`src/rtl/fifo_burst_reader.sv`:
```
// Read-side burst consumer for the cross-clock FIFO: starts bursts on fill level,
// idle timeout or flush, and re-emits the words as a framed valid/ready stream.
module fifo_burst_reader #(
   parameter int WIDTH        = 16,
   parameter int ADDR_BITS    = 4,
   parameter int READ_LATENCY = 2,
   parameter int BURST_LEN    = 8,
   parameter int TIMEOUT      = 255
) (
   input  logic                 clk,
   input  logic                 rst_n,
   output logic                 fifo_rd_en,
   input  logic [WIDTH-1:0]     fifo_rd_data,
   input  logic [ADDR_BITS:0]   fifo_rd_size,
   input  logic                 fifo_rd_empty,
   input  logic                 flush,
   output logic                 out_valid,
   input  logic                 out_ready,
   output logic [WIDTH-1:0]     out_data,
   output logic                 out_first,
   output logic                 out_last,
   output logic                 busy
);

   localparam int LW = $clog2(BURST_LEN + 1);
   localparam int TW = (TIMEOUT > 0) ? $clog2(TIMEOUT + 1) : 1;
   localparam logic [ADDR_BITS:0] BL_SIZE = (ADDR_BITS + 1)'(BURST_LEN);
   localparam logic [LW-1:0]      BL_CNT  = LW'(BURST_LEN);
   localparam logic [TW-1:0]      TMO_MAX = TW'(TIMEOUT);

   typedef enum logic [1:0] {IDLE, READ, DRAIN} state_t;

   state_t            state, state_n;
   logic [LW-1:0]     rd_left, lat_left, burst_len;
   logic [TW-1:0]     tmo_cnt;
   logic              flush_req;
   logic [2:0]        occ, inflight;
   logic [3:0]        credit;
   logic [1:0]        vld_pipe;
   logic [WIDTH-1:0]  buf_mem [4];
   logic [1:0]        wr_ptr, rd_ptr;
   logic              first_pend;
   logic              fill_trig, tmo_trig, start, push, pop;

   assign credit    = {1'b0, occ} + {1'b0, inflight};
   assign push      = (READ_LATENCY == 1) ? vld_pipe[0] : vld_pipe[1];
   assign out_valid = (occ != 3'd0);
   assign pop       = out_valid && out_ready;
   assign out_data  = buf_mem[rd_ptr];
   assign out_first = out_valid && first_pend;
   assign out_last  = out_valid && (lat_left == LW'(1));
   assign busy      = (state != IDLE);

   always_comb begin
      state_n    = state;
      start      = 1'b0;
      fifo_rd_en = 1'b0;
      fill_trig  = (fifo_rd_size >= BL_SIZE);
      tmo_trig   = (((TIMEOUT != 0) && (tmo_cnt == TMO_MAX)) || flush_req) && !fifo_rd_empty;
      // Fill wins: when it fires the size is already >= BURST_LEN.
      burst_len  = (fill_trig || fifo_rd_size >= BL_SIZE) ? BL_CNT : LW'(fifo_rd_size);
      case (state)
         IDLE: begin
            if (fill_trig || tmo_trig) begin
               start   = 1'b1;
               state_n = READ;
            end
         end
         READ: begin
            fifo_rd_en = (rd_left != '0) && !fifo_rd_empty && (credit < 4'd4);
            if (fifo_rd_en && rd_left == LW'(1)) state_n = DRAIN;
         end
         DRAIN: begin
            if (pop && lat_left == LW'(1)) state_n = IDLE;
         end
         default: state_n = IDLE;
      endcase
   end

   always_ff @(posedge clk or negedge rst_n) begin
      if (!rst_n) state <= IDLE;
      else        state <= state_n;
   end

   always_ff @(posedge clk or negedge rst_n) begin
      if (!rst_n) begin
         rd_left    <= '0;
         lat_left   <= '0;
         tmo_cnt    <= '0;
         flush_req  <= 1'b0;
         occ        <= '0;
         inflight   <= '0;
         vld_pipe   <= '0;
         buf_mem    <= '{default: '0};
         wr_ptr     <= '0;
         rd_ptr     <= '0;
         first_pend <= 1'b0;
      end else begin
         if (start)           rd_left <= burst_len;
         else if (fifo_rd_en) rd_left <= rd_left - LW'(1);

         if (start)    lat_left <= burst_len;
         else if (pop) lat_left <= lat_left - LW'(1);

         if (start)    first_pend <= 1'b1;
         else if (pop) first_pend <= 1'b0;

         if (fifo_rd_empty || start)                   tmo_cnt <= '0;
         else if (state == IDLE && tmo_cnt != TMO_MAX) tmo_cnt <= tmo_cnt + TW'(1);

         // A flush seen while IDLE with nothing to read is dropped.
         if (start || (state == IDLE && fifo_rd_empty)) flush_req <= 1'b0;
         else if (flush)                                flush_req <= 1'b1;

         vld_pipe <= {vld_pipe[0], fifo_rd_en};
         inflight <= inflight + {2'b00, fifo_rd_en} - {2'b00, push};
         occ      <= occ + {2'b00, push} - {2'b00, pop};

         if (push) begin
            buf_mem[wr_ptr] <= fifo_rd_data;
            wr_ptr          <= wr_ptr + 2'd1;
         end
         if (pop) rd_ptr <= rd_ptr + 2'd1;
      end
   end

endmodule

```
`config.mk`:
```
export PLATFORM = asap7
export DESIGN_NAME = fifo_burst_reader
export DESIGN_NICKNAME = d
export VERILOG_FILES = /design/src/rtl/fifo_burst_reader.sv
export SDC_FILE = /design/constraint.sdc
export NUM_CORES = 1
export LEC_CHECK = 0
export ABC_AREA = 1
export ABC_CLOCK_PERIOD_IN_PS = 360
export BUFFER_PORTS_ARGS = -buffer_cell BUFx3_ASAP7_75t_R
export CAP_MARGIN = 40
export CORE_MARGIN = 2.5
export CORE_UTILIZATION = 50
export CORNER = TC
export CTS_BUF_LIST = BUFx2_ASAP7_75t_R
export DETAILED_ROUTE_END_ITERATION = 16
export PLACE_DENSITY = 0.8
export SLEW_MARGIN = 25
export SYNTH_ARGS = -nofsm -noshare
export SYNTH_HDL_FRONTEND = slang
export SYNTH_SLANG_ARGS = --single-unit
```
`constraint.sdc`:
```
# times in ps, capacitances in fF
create_clock -name clk -period 360 [get_ports clk]
set_input_delay 36 -clock clk [delete_from_list [all_inputs] [get_ports clk]]
set_output_delay 36 -clock clk [all_outputs]
set_load 5 [all_outputs]
```
# == Word level (Yosys, flattened, before mapping) ==
# Index checks and enable logic that the tools add are counted.
# Widths: inputs -> output; s select.
# totals
regBits,96
input_bits,26
output_inout_bits,21
elab_cells,90
# op_classes
add_sub_neg,10
magnitude_cmp,5
n_eq_ne,9
mux,24
bitwise,2
n_reduce_logical,25
# ops
op,count
$bwmux 64,1
$mux 16,3
$bmux 16 s2,1
$demux 16 s2,1
$mux 4,5
$mux 8,2
$logic_and 1x1->1,11
$reduce_bool 2->1,5
$add 8x1->8 const B,1
$eq 4x1->1 const B,2
$eq 8x8->1 const B,1
$ne 8x8->1 const B,1
$sub 4x1->4 const B,2
$mux 1,7
$add 3x1->3,2
$ge 3x3->1 const B,2
$mux 2,3
$ne 2x2->1 const B,3
$not 2->3,2
$pmux 2 s3,1
$sub 3x1->3,2
$ge 5x4->1 const B,1
$add 2x1->2 const B,2
$add 3x3->4,1
other kinds (10),13

# == Longest topological paths before layout ==
# Gate-level depths: netlist of run 1.
# logic_depth
depth_word,8
mapped_depth,10
mapped_depth_nobuf,10

# == Worst setup path after synthesis of run 1 ==
# No wires, ideal clock.
# synth_path
kind,reg-to-reg
from,register state[0]
to,register inflight[2]
t_arrival_ps,317.8
required_time_ps,341.1
path_slack_ps,23.3
stages_incl_launch_ff,11
path_buffers,0
synth_period_minus_slack_ps,336.7
cell_sequence,DFFASRHQNx1 INVx1 NAND2x1 INVx1 OAI21x1 OR2x2 INVx1 NAND2x1 FAx1 XOR2x2 XOR2x2
# synth_via
elab_chain_cells,4
# synth_rtl
item,line,text
from (decl),33,"state_t state, state_n;"
from (signal assigned),82,else state <= state_n;
$eq 2x1->1,62,case (state)
$mux 1,62,
named net fifo_rd_en,12,"output logic fifo_rd_en,"
$add 3x1->3,116,"inflight <= inflight + {2'b00, fifo_rd_en} - {2'b00, push};"
$sub 3x1->3,116,
to (signal assigned),116,
to (decl),37,"logic [2:0] occ, inflight;"
# The timed path passes the listed nets, and every way through them passes these cells.
# A chain may end at the register's enable or synchronous reset.

# == Final worst setup path of run 1 ==
# layout_path
from,register state[0]
to,output fifo_rd_en
# layout_via
elab_chain_cells,2
# layout_rtl
item,line
$eq 2x1->1,62
$mux 1,62
to (decl),12
# No other way between the ends.

==> results.cfg, run 1 <==
[logic_synthesis]
synth_cell_types = 29
syn_area_um2 = 73.5
syn_inst = 493
ys_seq_area_frac = 0.495
synth_warnings = 1
yosys.area.top_type_share = 0.495
synth_top_area_cell = DFFASRHQNx1
synthTopCellsByArea = DFFASRHQNx1 50%, AO21x1 12%, NAND2x1 7.7%
ys_ff_latch = 96
avgSynthCellArea_um2 = 0.149

[run_status]
status = finished, final reports clean

[sta]
layout_setup_ws_ps = 21.8
finClkSkew_ps = 7.09
timing.fmax_ghz = 2.96
slew_violations = 0
period_minus_slack_ps = 338
fin_tns_setup_ps = 0
hold_viol_final = 0
fin_crit_sh = 0.939
whs_ps = 5.92
rsz0062_at_grt = no
worstMarginPinSlew_ps = 133
slew_headroom = 0.583
setup-violations-final = 0

[clock_tree]
cts_tree = built
htree_num_levels = 3
cts_sinks = 96
clk_pin_slew_ps = 44
cts_made_buffers = 9
clockRootBuffer = BUFx2
clock_path_buffers = 2
clk_latency_ps = 69

[placed_design]
place_ws_ps = 30.9
io_buffer_count = 46
hpwl_um = 964
dpl-instance-area_um2 = 83.7
place.gp.congestion = 0.526

[power_and_ir_drop]
p_total_mw = 1.02
p_switching_mw = 0.478
p_clk_frac = 0.128
p_per_area_nw_per_um2 = 11600
p_leak_nw = 60.7
power_frac_seq = 0.275
p_comb_frac = 0.597
swShare = 0.471
p_int_mw = 0.538
ir_drop_v = 0.00433

[job]
drv_cap = 0

[floorplanning]
dieArea_um2 = 293
start_util = 0.514
io_pins = 47
rows = 44
die_h_um = 17.1
dieWidth_um = 17.1
core_um2 = 143

[setup_path]
timing.rr.end = inflight[2]
crit_path_end_kind = output pin
crit_start = state[0]
rr_worst_depth = 10
required_ps = 324
worstSetupEndpoint = fifo_rd_en
worst-path-max-fanout = 4
reg2reg_from = state[0]
crit_type = reg -> out
critPathArrivalTime_ps = 302
worstSetupStartpointType = flip-flop
worst-r2r-setup-slack_ps = 35

[grt]
grtUsageTotal = 0.0587
grt-ovfl-total = 0
grt_pass1_vias = 4747
grt_pass1_wl_mm = 2.31
grt_max_degree = 51

[finish]
drive_gt1_frac = 0.278
stdcell_area_um2 = 87.8
nets = 705
synthToLayoutAreaGrowth_pct = 19.5
antenna_cells = 0

[routing]
drc = 0
drtIter0Drc = 109
vias = 4992
dr.pass1.iters = 4
wl_mm = 1.42
vias_per_cell = 6.50
wl_per_cell_um = 1.84
ant_nets = 0

[min_path]
worstHoldPathType = in -> reg
-- cell usage after synthesis (all sizes together) --
| cell type | count |
|---|---|
| OR2 | 2 |
| XOR2 | 14 |
| AND2 | 5 |
| OA22 | 1 |
| INV | 28 |
| OAI22 | 2 |
| OA21 | 40 |
| OR4 | 1 |
| AO21 | 100 |
| TIEHI | 1 |
| OAI21 | 8 |
| NAND2 | 67 |
| AOI21 | 8 |
| OR3 | 6 |
| AND4 | 2 |
| NOR2 | 69 |
| AND5 | 1 |
| BUF | 23 |
| FA | 2 |
| AND3 | 4 |
| NOR3 | 7 |
| NAND3 | 2 |
| XNOR2 | 4 |
| DFFASRHQN | 96 |
-- sequential cells by signal (all words and copies together) (netlist names) --
name and count:
flush_req 1, vld_pipe 2, inflight 3, buf_mem 64, tmo_cnt 8, state 2, occ 3, rd_left 4
wr_ptr 2, first_pend 1, lat_left 4, rd_ptr 2
-- kinds of logic (layout without fill, tap and decap cells) --
| kind of cell | after synthesis | count (layout) | share of synthesized area |
|---|---|---|---|
| AO/OA/AOI/OAI | 159 | 159 | 0.206 |
| XOR/XNOR | 18 | 18 | 0.0393 |
| adder cells (fa/ha/maj) | 2 | 2 | 0.00556 |
| buffers and inverters | 51 | 143 | 0.0401 |
| flip-flops | 96 | 96 | 0.495 |
| other | 1 | 96 | 0.000595 |
| AND/OR/NAND/NOR | 166 | 166 | 0.213 |
-- power groups by stage --
stage / registers (mW) / clock network (mW) / logic [mW]
2_1_floorplan: 0.286 / 0 / 0.464
3_3_place_gp: 0.285 / 0 / 0.590
3_5_place_dp: 0.287 / 0 / 0.596
4_1_cts: 0.279 / 0.134 / 0.605
5_1_grt: 0.281 / 0.143 / 0.635
6_report: 0.279 / 0.130 / 0.607
-- worst min-delay path by stage --
stage	startpoint	end	slack [ps]	cells past startpoint
floorplan	rst_n	buf_mem[0]	15	0
global placement	vld_pipe[0]	vld_pipe[1]	47	1
detailed placement	vld_pipe[0]	vld_pipe[1]	48	1
CTS	rst_n	buf_mem[20]	0.5	3
global route	fifo_rd_empty	tmo_cnt[1]	0.5	3
finish	fifo_rd_empty	tmo_cnt[1]	6	3
-- metrics by stage --
| step | utilization | std cells |
|---|---|---|
| after floorplan | - | 588 |
| after global placement | 0.585 | 712 |
| after detailed placement | 0.585 | 712 |
| after CTS | 0.612 | 765 |
| after global routing | 0.614 | 768 |
| final | 0.614 | 768 |
-- cells in the final DEF, fill, tap and decap left out, drive strengths merged --
master	Yosys	layout
AND2	5	5
AND3	4	4
AND4	2	2
AND5	1	1
AO21	100	100
AOI21	8	8
BUF	23	110
DFFASRHQN	96	96
FA	2	2
INV	28	33
NAND2	67	67
NAND3	2	2
NOR2	69	69
NOR3	7	7
OA21	40	40
OA22	1	1
OAI21	8	8
OAI22	2	2
OR2	2	2
OR3	6	6
OR4	1	1
TIEHI	1	96
XNOR2	4	4
XOR2	14	14
-- layer usage --
layer  track usage  vias to the layer above  wire (um)
M7               0                        -          0
M6               0                        0          0
M5          0.0174                        0         41
M4          0.0139                       38        131
M3           0.121                      296        722
M2           0.132                     2772        518
M1               -                     1886          -
-- critical path: stages (launching register included) --
cell and delay (ps):
DFFASRHQNx1 77, INVx1 18, NAND2x1 15, INVx1 19
OAI21x1 22, OR2x2 33, INVx1 19, BUFx3 28
-- timing repair --
item / in CTS / in global routing
hold buffers: 39 / 1
gates resized for setup: 0 / 1
setup endpoints to repair: 0 / 12
hold endpoints to repair: 113 / 1
setup buffers: 0 / 2
-- cell type report --
type / instances / area [um^2]
Tap cell: 88 / 2.57
Tie cell: 96 / 4.20
Multi-Input combinational cell: 345 / 34.1
Timing Repair Buffer: 101 / 8.31
Clock inverter: 5 / 0.335
Sequential cell: 96 / 36.4
Clock buffer: 9 / 0.656
Inverter: 28 / 1.25
Fill cell: 722 / 55.3
Note: power is estimated with default switching activity, not from simulation.
==> run 2: changes to the inputs <==
--- a/config.mk
+++ b/config.mk
@@ -5,7 +5,6 @@
 export SDC_FILE = /design/constraint.sdc
 export NUM_CORES = 1
 export LEC_CHECK = 0
-export ABC_AREA = 1
 export ABC_CLOCK_PERIOD_IN_PS = 360
 export BUFFER_PORTS_ARGS = -buffer_cell BUFx3_ASAP7_75t_R
 export CAP_MARGIN = 40
==> run 2 against run 1 <==
Against the previous run: combinational power fell by 36%; first-iteration DRC count rose by 36%; die area is 1.6% lower; clock power barely moved; cell count is 1.7% lower; fmax decreased by 1.4%; register-to-register slack better by 13 ps; via count up 0.96%; critical path type unchanged; critical endpoint is now out_data[12]; largest cell class unchanged; highest routed layer unchanged.
==> results.cfg, run 2 <==
[finish]
synthToLayoutAreaGrowth_pct = 20.5
antenna_cells = 0
drive_gt1_frac = 0.320
stdcell_area_um2 = 86.5
regMostFlops = buf_mem
nets = 693
reg.largest.list = buf_mem: 64 flops, tmo_cnt: 8 flops
fillers = 705
largest_register_ffs = 64
layout_common_cells = 96 x DFFASRHQNx1, 96 x TIEHIx1, 72 x AO21x1

[job]
drv_cap = 0

[routing]
drc = 0
wl_mm = 1.42
drtIter0Drc = 148
wl_per_cell_um = 1.89
vias_per_cell = 6.68
ant_nets = 0
dr.pass1.iters = 4
vias = 5040

[sta]
fin_tns_setup_ps = 0
period_minus_slack_ps = 343
slew_headroom = 0.443
setup-violations-final = 0
fin_crit_sh = 0.953
hold_viol_final = 0
rsz0062_at_grt = no
timing.fmax_ghz = 2.91
slew_violations = 0
finClkSkew_ps = 6.96
worstMarginPinSlew_ps = 178

[logic_synthesis]
synth_most_common_cell = DFFASRHQNx1
syn_inst = 476
avgSynthCellArea_um2 = 0.151
syn_area_um2 = 71.8
synth_top_area_cell = DFFASRHQNx1
async_flop_share = 1.00
ys_seq_area_frac = 0.507
ys_top_cells_by_count = 96 x DFFASRHQNx1, 72 x AO21x1, 51 x NOR2x1
synthTopCellsByArea = DFFASRHQNx1 51%, AO21x1 8.8%, NOR2x1 6.2%
yosys.area.top_type_share = 0.507
ys_ff_latch = 96
synth_top_flop_cell = DFFASRHQNx1
synth_cell_types = 34
synth_warnings = 1

[placed_design]
io_buffer_count = 46
place.gp.congestion = 0.532
hpwl_um = 973
dpl-instance-area_um2 = 81.5

[run_status]
status = finished, final reports clean

[min_path]
worstHoldPathType = in -> reg

[grt]
grt_max_degree = 53
grtUsageTotal = 0.0607
grt-ovfl-total = 0
grt_pass1_wl_mm = 2.31
grt_pass1_vias = 4707

[floorplanning]
core_um2 = 139
rows = 43
dieArea_um2 = 288
io_pins = 47
die_h_um = 17.0
dieWidth_um = 17.0
start_util = 0.518

[setup_path]
worstSetupStartpointType = flip-flop
critPathArrivalTime_ps = 307
required_ps = 324
crit_type = reg -> out
worst-path-max-fanout = 16
crit_path_end_kind = output pin

[clock_tree]
cts_sinks = 96
cts_made_buffers = 9
htree_num_levels = 3
cts_tree = built
clockRootBuffer = BUFx2
clock_path_buffers = 2
clk_latency_ps = 70
clk_pin_slew_ps = 42

[power_and_ir_drop]
p_per_area_nw_per_um2 = 9000
ir_drop_v = 0.00440
p_leak_nw = 65.3
-- run 2: cell count changes after synthesis, sizes merged, moves of 6 or more --
cell / change
NOR3: -6
OR2: +15
AO21: -28
INV: +10
OA211: +18
XOR2: -6
OA21: -18
AND3: +9
NAND2: -28
XNOR2: +6
AOI21: -6
OAI21: +9
NOR2: -17
-- run 2: cell families (layout without fill, tap and decap cells) --
kind of cell / after synthesis / in the layout / synth area share
compound gates: 140 / 140 / 0.195
xor+xnor: 18 / 18 / 0.0402
fa+ha+maj: 2 / 2 / 0.00568
buf+inv: 66 / 164 / 0.0546
flops: 96 / 96 / 0.507
other cells: 1 / 96 / 0.000609
simple gates: 153 / 153 / 0.197
-- run 2: path summary, 6_finish.rpt --
check	startpoint	endpoint	slack, ps	depth (start not counted)
hold reg to reg	vld_pipe[0]	vld_pipe[1]	42	1
max in group asynchronous	rst_n	first_pend	222	4
setup reg to reg	state[0]	inflight[2]	48	7
setup / recovery	rd_ptr[1]	out_data[12]	17	4
min in group asynchronous	rst_n	buf_mem[36]	13	3
hold / removal	fifo_rd_size[4]	lat_left[3]	9	4
-- run 2: area by class of cell --
class | instances | area, um^2 | area share
inverter | 38 | 1.66 | 0.0192
multi-input combinational | 313 | 31.5 | 0.364
timing repair buffer | 111 | 9.27 | 0.107
tie | 96 | 4.20 | 0.0485
tap | 86 | 2.51 | 0.0290
clock buffer | 9 | 0.656 | 0.00758
sequential | 96 | 36.4 | 0.421
clock inverter | 6 | 0.365 | 0.00421
-- run 2: worst max-delay path, cell delays in order, from the launching register on --
cell	delay, ps
DFFASRHQNx1	68
INVx1	50
OA211x2	65
AO21x1	27
BUFx3	26
-- run 2: report_power, final --
| group | total, mW | leakage, nW | switching (mW) | internal, mW |
|---|---|---|---|---|
| combinational | 0.386 | 50.2 | 0.207 | 0.178 |
| clock | 0.132 | 0.946 | 0.102 | 0.0301 |
| sequential | 0.261 | 14.1 | 0.0324 | 0.229 |
-- run 2: routing by layer --
metal,global-route usage,vias up,routed length (um)
M1,-,1869,-
M2,0.138,2821,509
M3,0.121,315,709
M4,0.0180,35,166
M5,0.0174,0,38
M6,0,0,0
M7,0,-,0
-- run 2: stage by stage --
stage                     utilization  power (mW)  std cells  hold WS (ps)  worst slack (ps)
after floorplan                     -       0.551        571          14.8              36.6
after global placement          0.588       0.632        688          48.0              59.3
after detailed placement        0.588       0.636        688          48.2              54.9
after CTS                       0.620       0.772        750         0.558              6.06
after global routing            0.624       0.809        755          6.02              2.61
final                           0.624       0.778        755          8.97              16.9
-- run 2: repair_timing --
| action | CTS | global route |
|---|---|---|
| hold buffers | 46 | 2 |
| setup buffers | 1 | 3 |
| setup endpoints to repair | 10 | 3 |
| gates resized for setup | 0 | 4 |
| hold endpoints to repair | 128 | 10 |
| gates cloned | 0 | 0 |
==> run 3: changes to the inputs <==
--- a/config.mk
+++ b/config.mk
@@ -13,7 +13,9 @@
 export CORNER = TC
 export CTS_BUF_LIST = BUFx2_ASAP7_75t_R
 export DETAILED_ROUTE_END_ITERATION = 16
+export GPL_ROUTABILITY_DRIVEN = 0
 export PLACE_DENSITY = 0.8
+export RECOVER_POWER = 25
 export SLEW_MARGIN = 25
 export SYNTH_ARGS = -nofsm -noshare
 export SYNTH_HDL_FRONTEND = slang
==> run 3 against run 2 <==
Against the previous run: sequential share of layout area is essentially flat; clock power is essentially flat; worst hold slack is the same; global-route usage is the same; fmax is the same; critical path depth is the same; non-clock buffer count is the same; wire length is the same; sequential cell count is the same; via count is the same; setup slack is the same; count of clock-buffer cells in the layout is the same; largest power group unchanged; highest routed layer unchanged.
==> results.cfg, run 3 (synthesized netlist as in run 2, its figures left out) <==
[run_status]
status = finished, final reports clean

[clock_tree]
clock_path_buffers = 2
cts_sinks = 96
cts_made_buffers = 9
clk_latency_ps = 70
clk_pin_slew_ps = 42
cts_tree = built
htree_num_levels = 3
clockRootBuffer = BUFx2

[routing]
drc = 0
wl_mm = 1.42
wl_per_cell_um = 1.89
drtIter0Drc = 148
vias_per_cell = 6.68
ant_nets = 0
vias = 5040
dr.pass1.iters = 4

[finish]
synthToLayoutAreaGrowth_pct = 20.4
fillers = 704
layout_common_cells = 96 x DFFASRHQNx1, 96 x TIEHIx1, 72 x AO21x1
antenna_cells = 0
regMostFlops = buf_mem
largest_register_ffs = 64
reg.largest.list = buf_mem: 64 flops, tmo_cnt: 8 flops
nets = 693
drive_gt1_frac = 0.320
final_util = 0.624
final_cell_count_no_fill = 755

[grt]
grtUsageTotal = 0.0607
grt_pass1_vias = 4707
grt-ovfl-total = 0
grt_pass1_wl_mm = 2.31
grt_max_degree = 53

[floorplanning]
io_pins = 47
die_h_um = 17.0
rows = 43
core_um2 = 139
dieArea_um2 = 288
dieWidth_um = 17.0
start_util = 0.518

[setup_path]
crit_type = reg -> out
critPathArrivalTime_ps = 307
cpPeakStageDelay_ps = 68
crit_path_cell_trace = INVx1 > OA211x2 > AO21x1 > BUFx3
worst-r2r-setup-slack_ps = 48
cp_slowest_cell = DFFASRHQNx1
worst-path-max-fanout = 16
worstSetupStartpointType = flip-flop
crit_path_end_kind = output pin
required_ps = 324

[power_and_ir_drop]
p_total_mw = 0.778
p_leak_nw = 65.2
ir_drop_v = 0.00440
p_per_area_nw_per_um2 = 9000

[sta]
setup-violations-final = 0
rsz0062_at_grt = no
fin_crit_sh = 0.953
worstMarginPinSlew_ps = 248
whs_ps = 8.97
hold_viol_final = 0
finClkSkew_ps = 6.96
period_minus_slack_ps = 343
timing.fmax_ghz = 2.91
slew_violations = 0
slew_headroom = 0.225
fin_tns_setup_ps = 0

[job]
drv_cap = 0

[placed_design]
io_buffer_count = 46
hpwl_um = 973
dp_cells = 688

[min_path]
worstHoldPathType = in -> reg
run 3: cell types whose count changed in the layout (fill, tap and decap cells not counted):
cell / change
BUFx2: +1
BUFx3: -1
run 3: layer usage:
metal | GRT usage | vias up | routed length (um)
M1 | - | 1869 | -
M2 | 0.138 | 2821 | 509
M3 | 0.121 | 315 | 709
M4 | 0.0180 | 35 | 166
M5 | 0.0174 | 0 | 38
M6 | 0 | 0 | 0
M7 | 0 | - | 0
run 3: area by class of cell:
type	count	area (um^2)	share of cell area
clock buffers	9	0.656	0.00758
clock inverters	6	0.365	0.00421
inverters	38	1.66	0.0192
multi-input cells	313	31.5	0.364
flip-flops and latches	96	36.4	0.421
well taps	86	2.51	0.0290
tie cells	96	4.20	0.0485
repair buffers	111	9.26	0.107
run 3: worst max-delay path: cells and delay by family (launching register included):
| kind | cells | cell delay [ps] |
|---|---|---|
| AOI/OAI and AO/OA | 2 | 92 |
| DFF | 1 | 68 |
| buffers and inverters | 2 | 76 |
run 3: worst paths after layout:
| kind | start | end | cells after the start |
|---|---|---|---|
| setup / recovery | rd_ptr[1] | out_data[12] | 4 |
| hold / removal | fifo_rd_size[4] | lat_left[3] | 4 |
| setup reg to reg | state[0] | inflight[2] | 7 |
| hold reg to reg | vld_pipe[0] | vld_pipe[1] | 1 |
| max in group asynchronous | rst_n | first_pend | 4 |
| min in group asynchronous | rst_n | buf_mem[36] | 3 |
run 3: through the flow:
| step | worst slack (ps) | instance area, um^2 |
|---|---|---|
| detailed placement | 54.9 | 81.5 |
| CTS | 6.06 | 86.0 |
| global route | 2.61 | 86.5 |
| global placement | 59.3 | 81.5 |
| finish | 16.9 | 86.5 |
| floorplan | 36.6 | 76.0 |
run 3: where the power goes:
group	internal, mW	switching (mW)	total [mW]
Combinational	0.178	0.207	0.386
Sequential	0.229	0.0324	0.261
Clock	0.0301	0.102	0.132
run 3: timing repair:
| action | in CTS | in global routing |
|---|---|---|
| setup endpoints to repair | 10 | 3 |
| hold buffers | 46 | 2 |
| setup buffers | 1 | 3 |
| gates cloned | 0 | 0 |
| gates resized for setup | 0 | 4 |
| hold endpoints to repair | 128 | 10 |
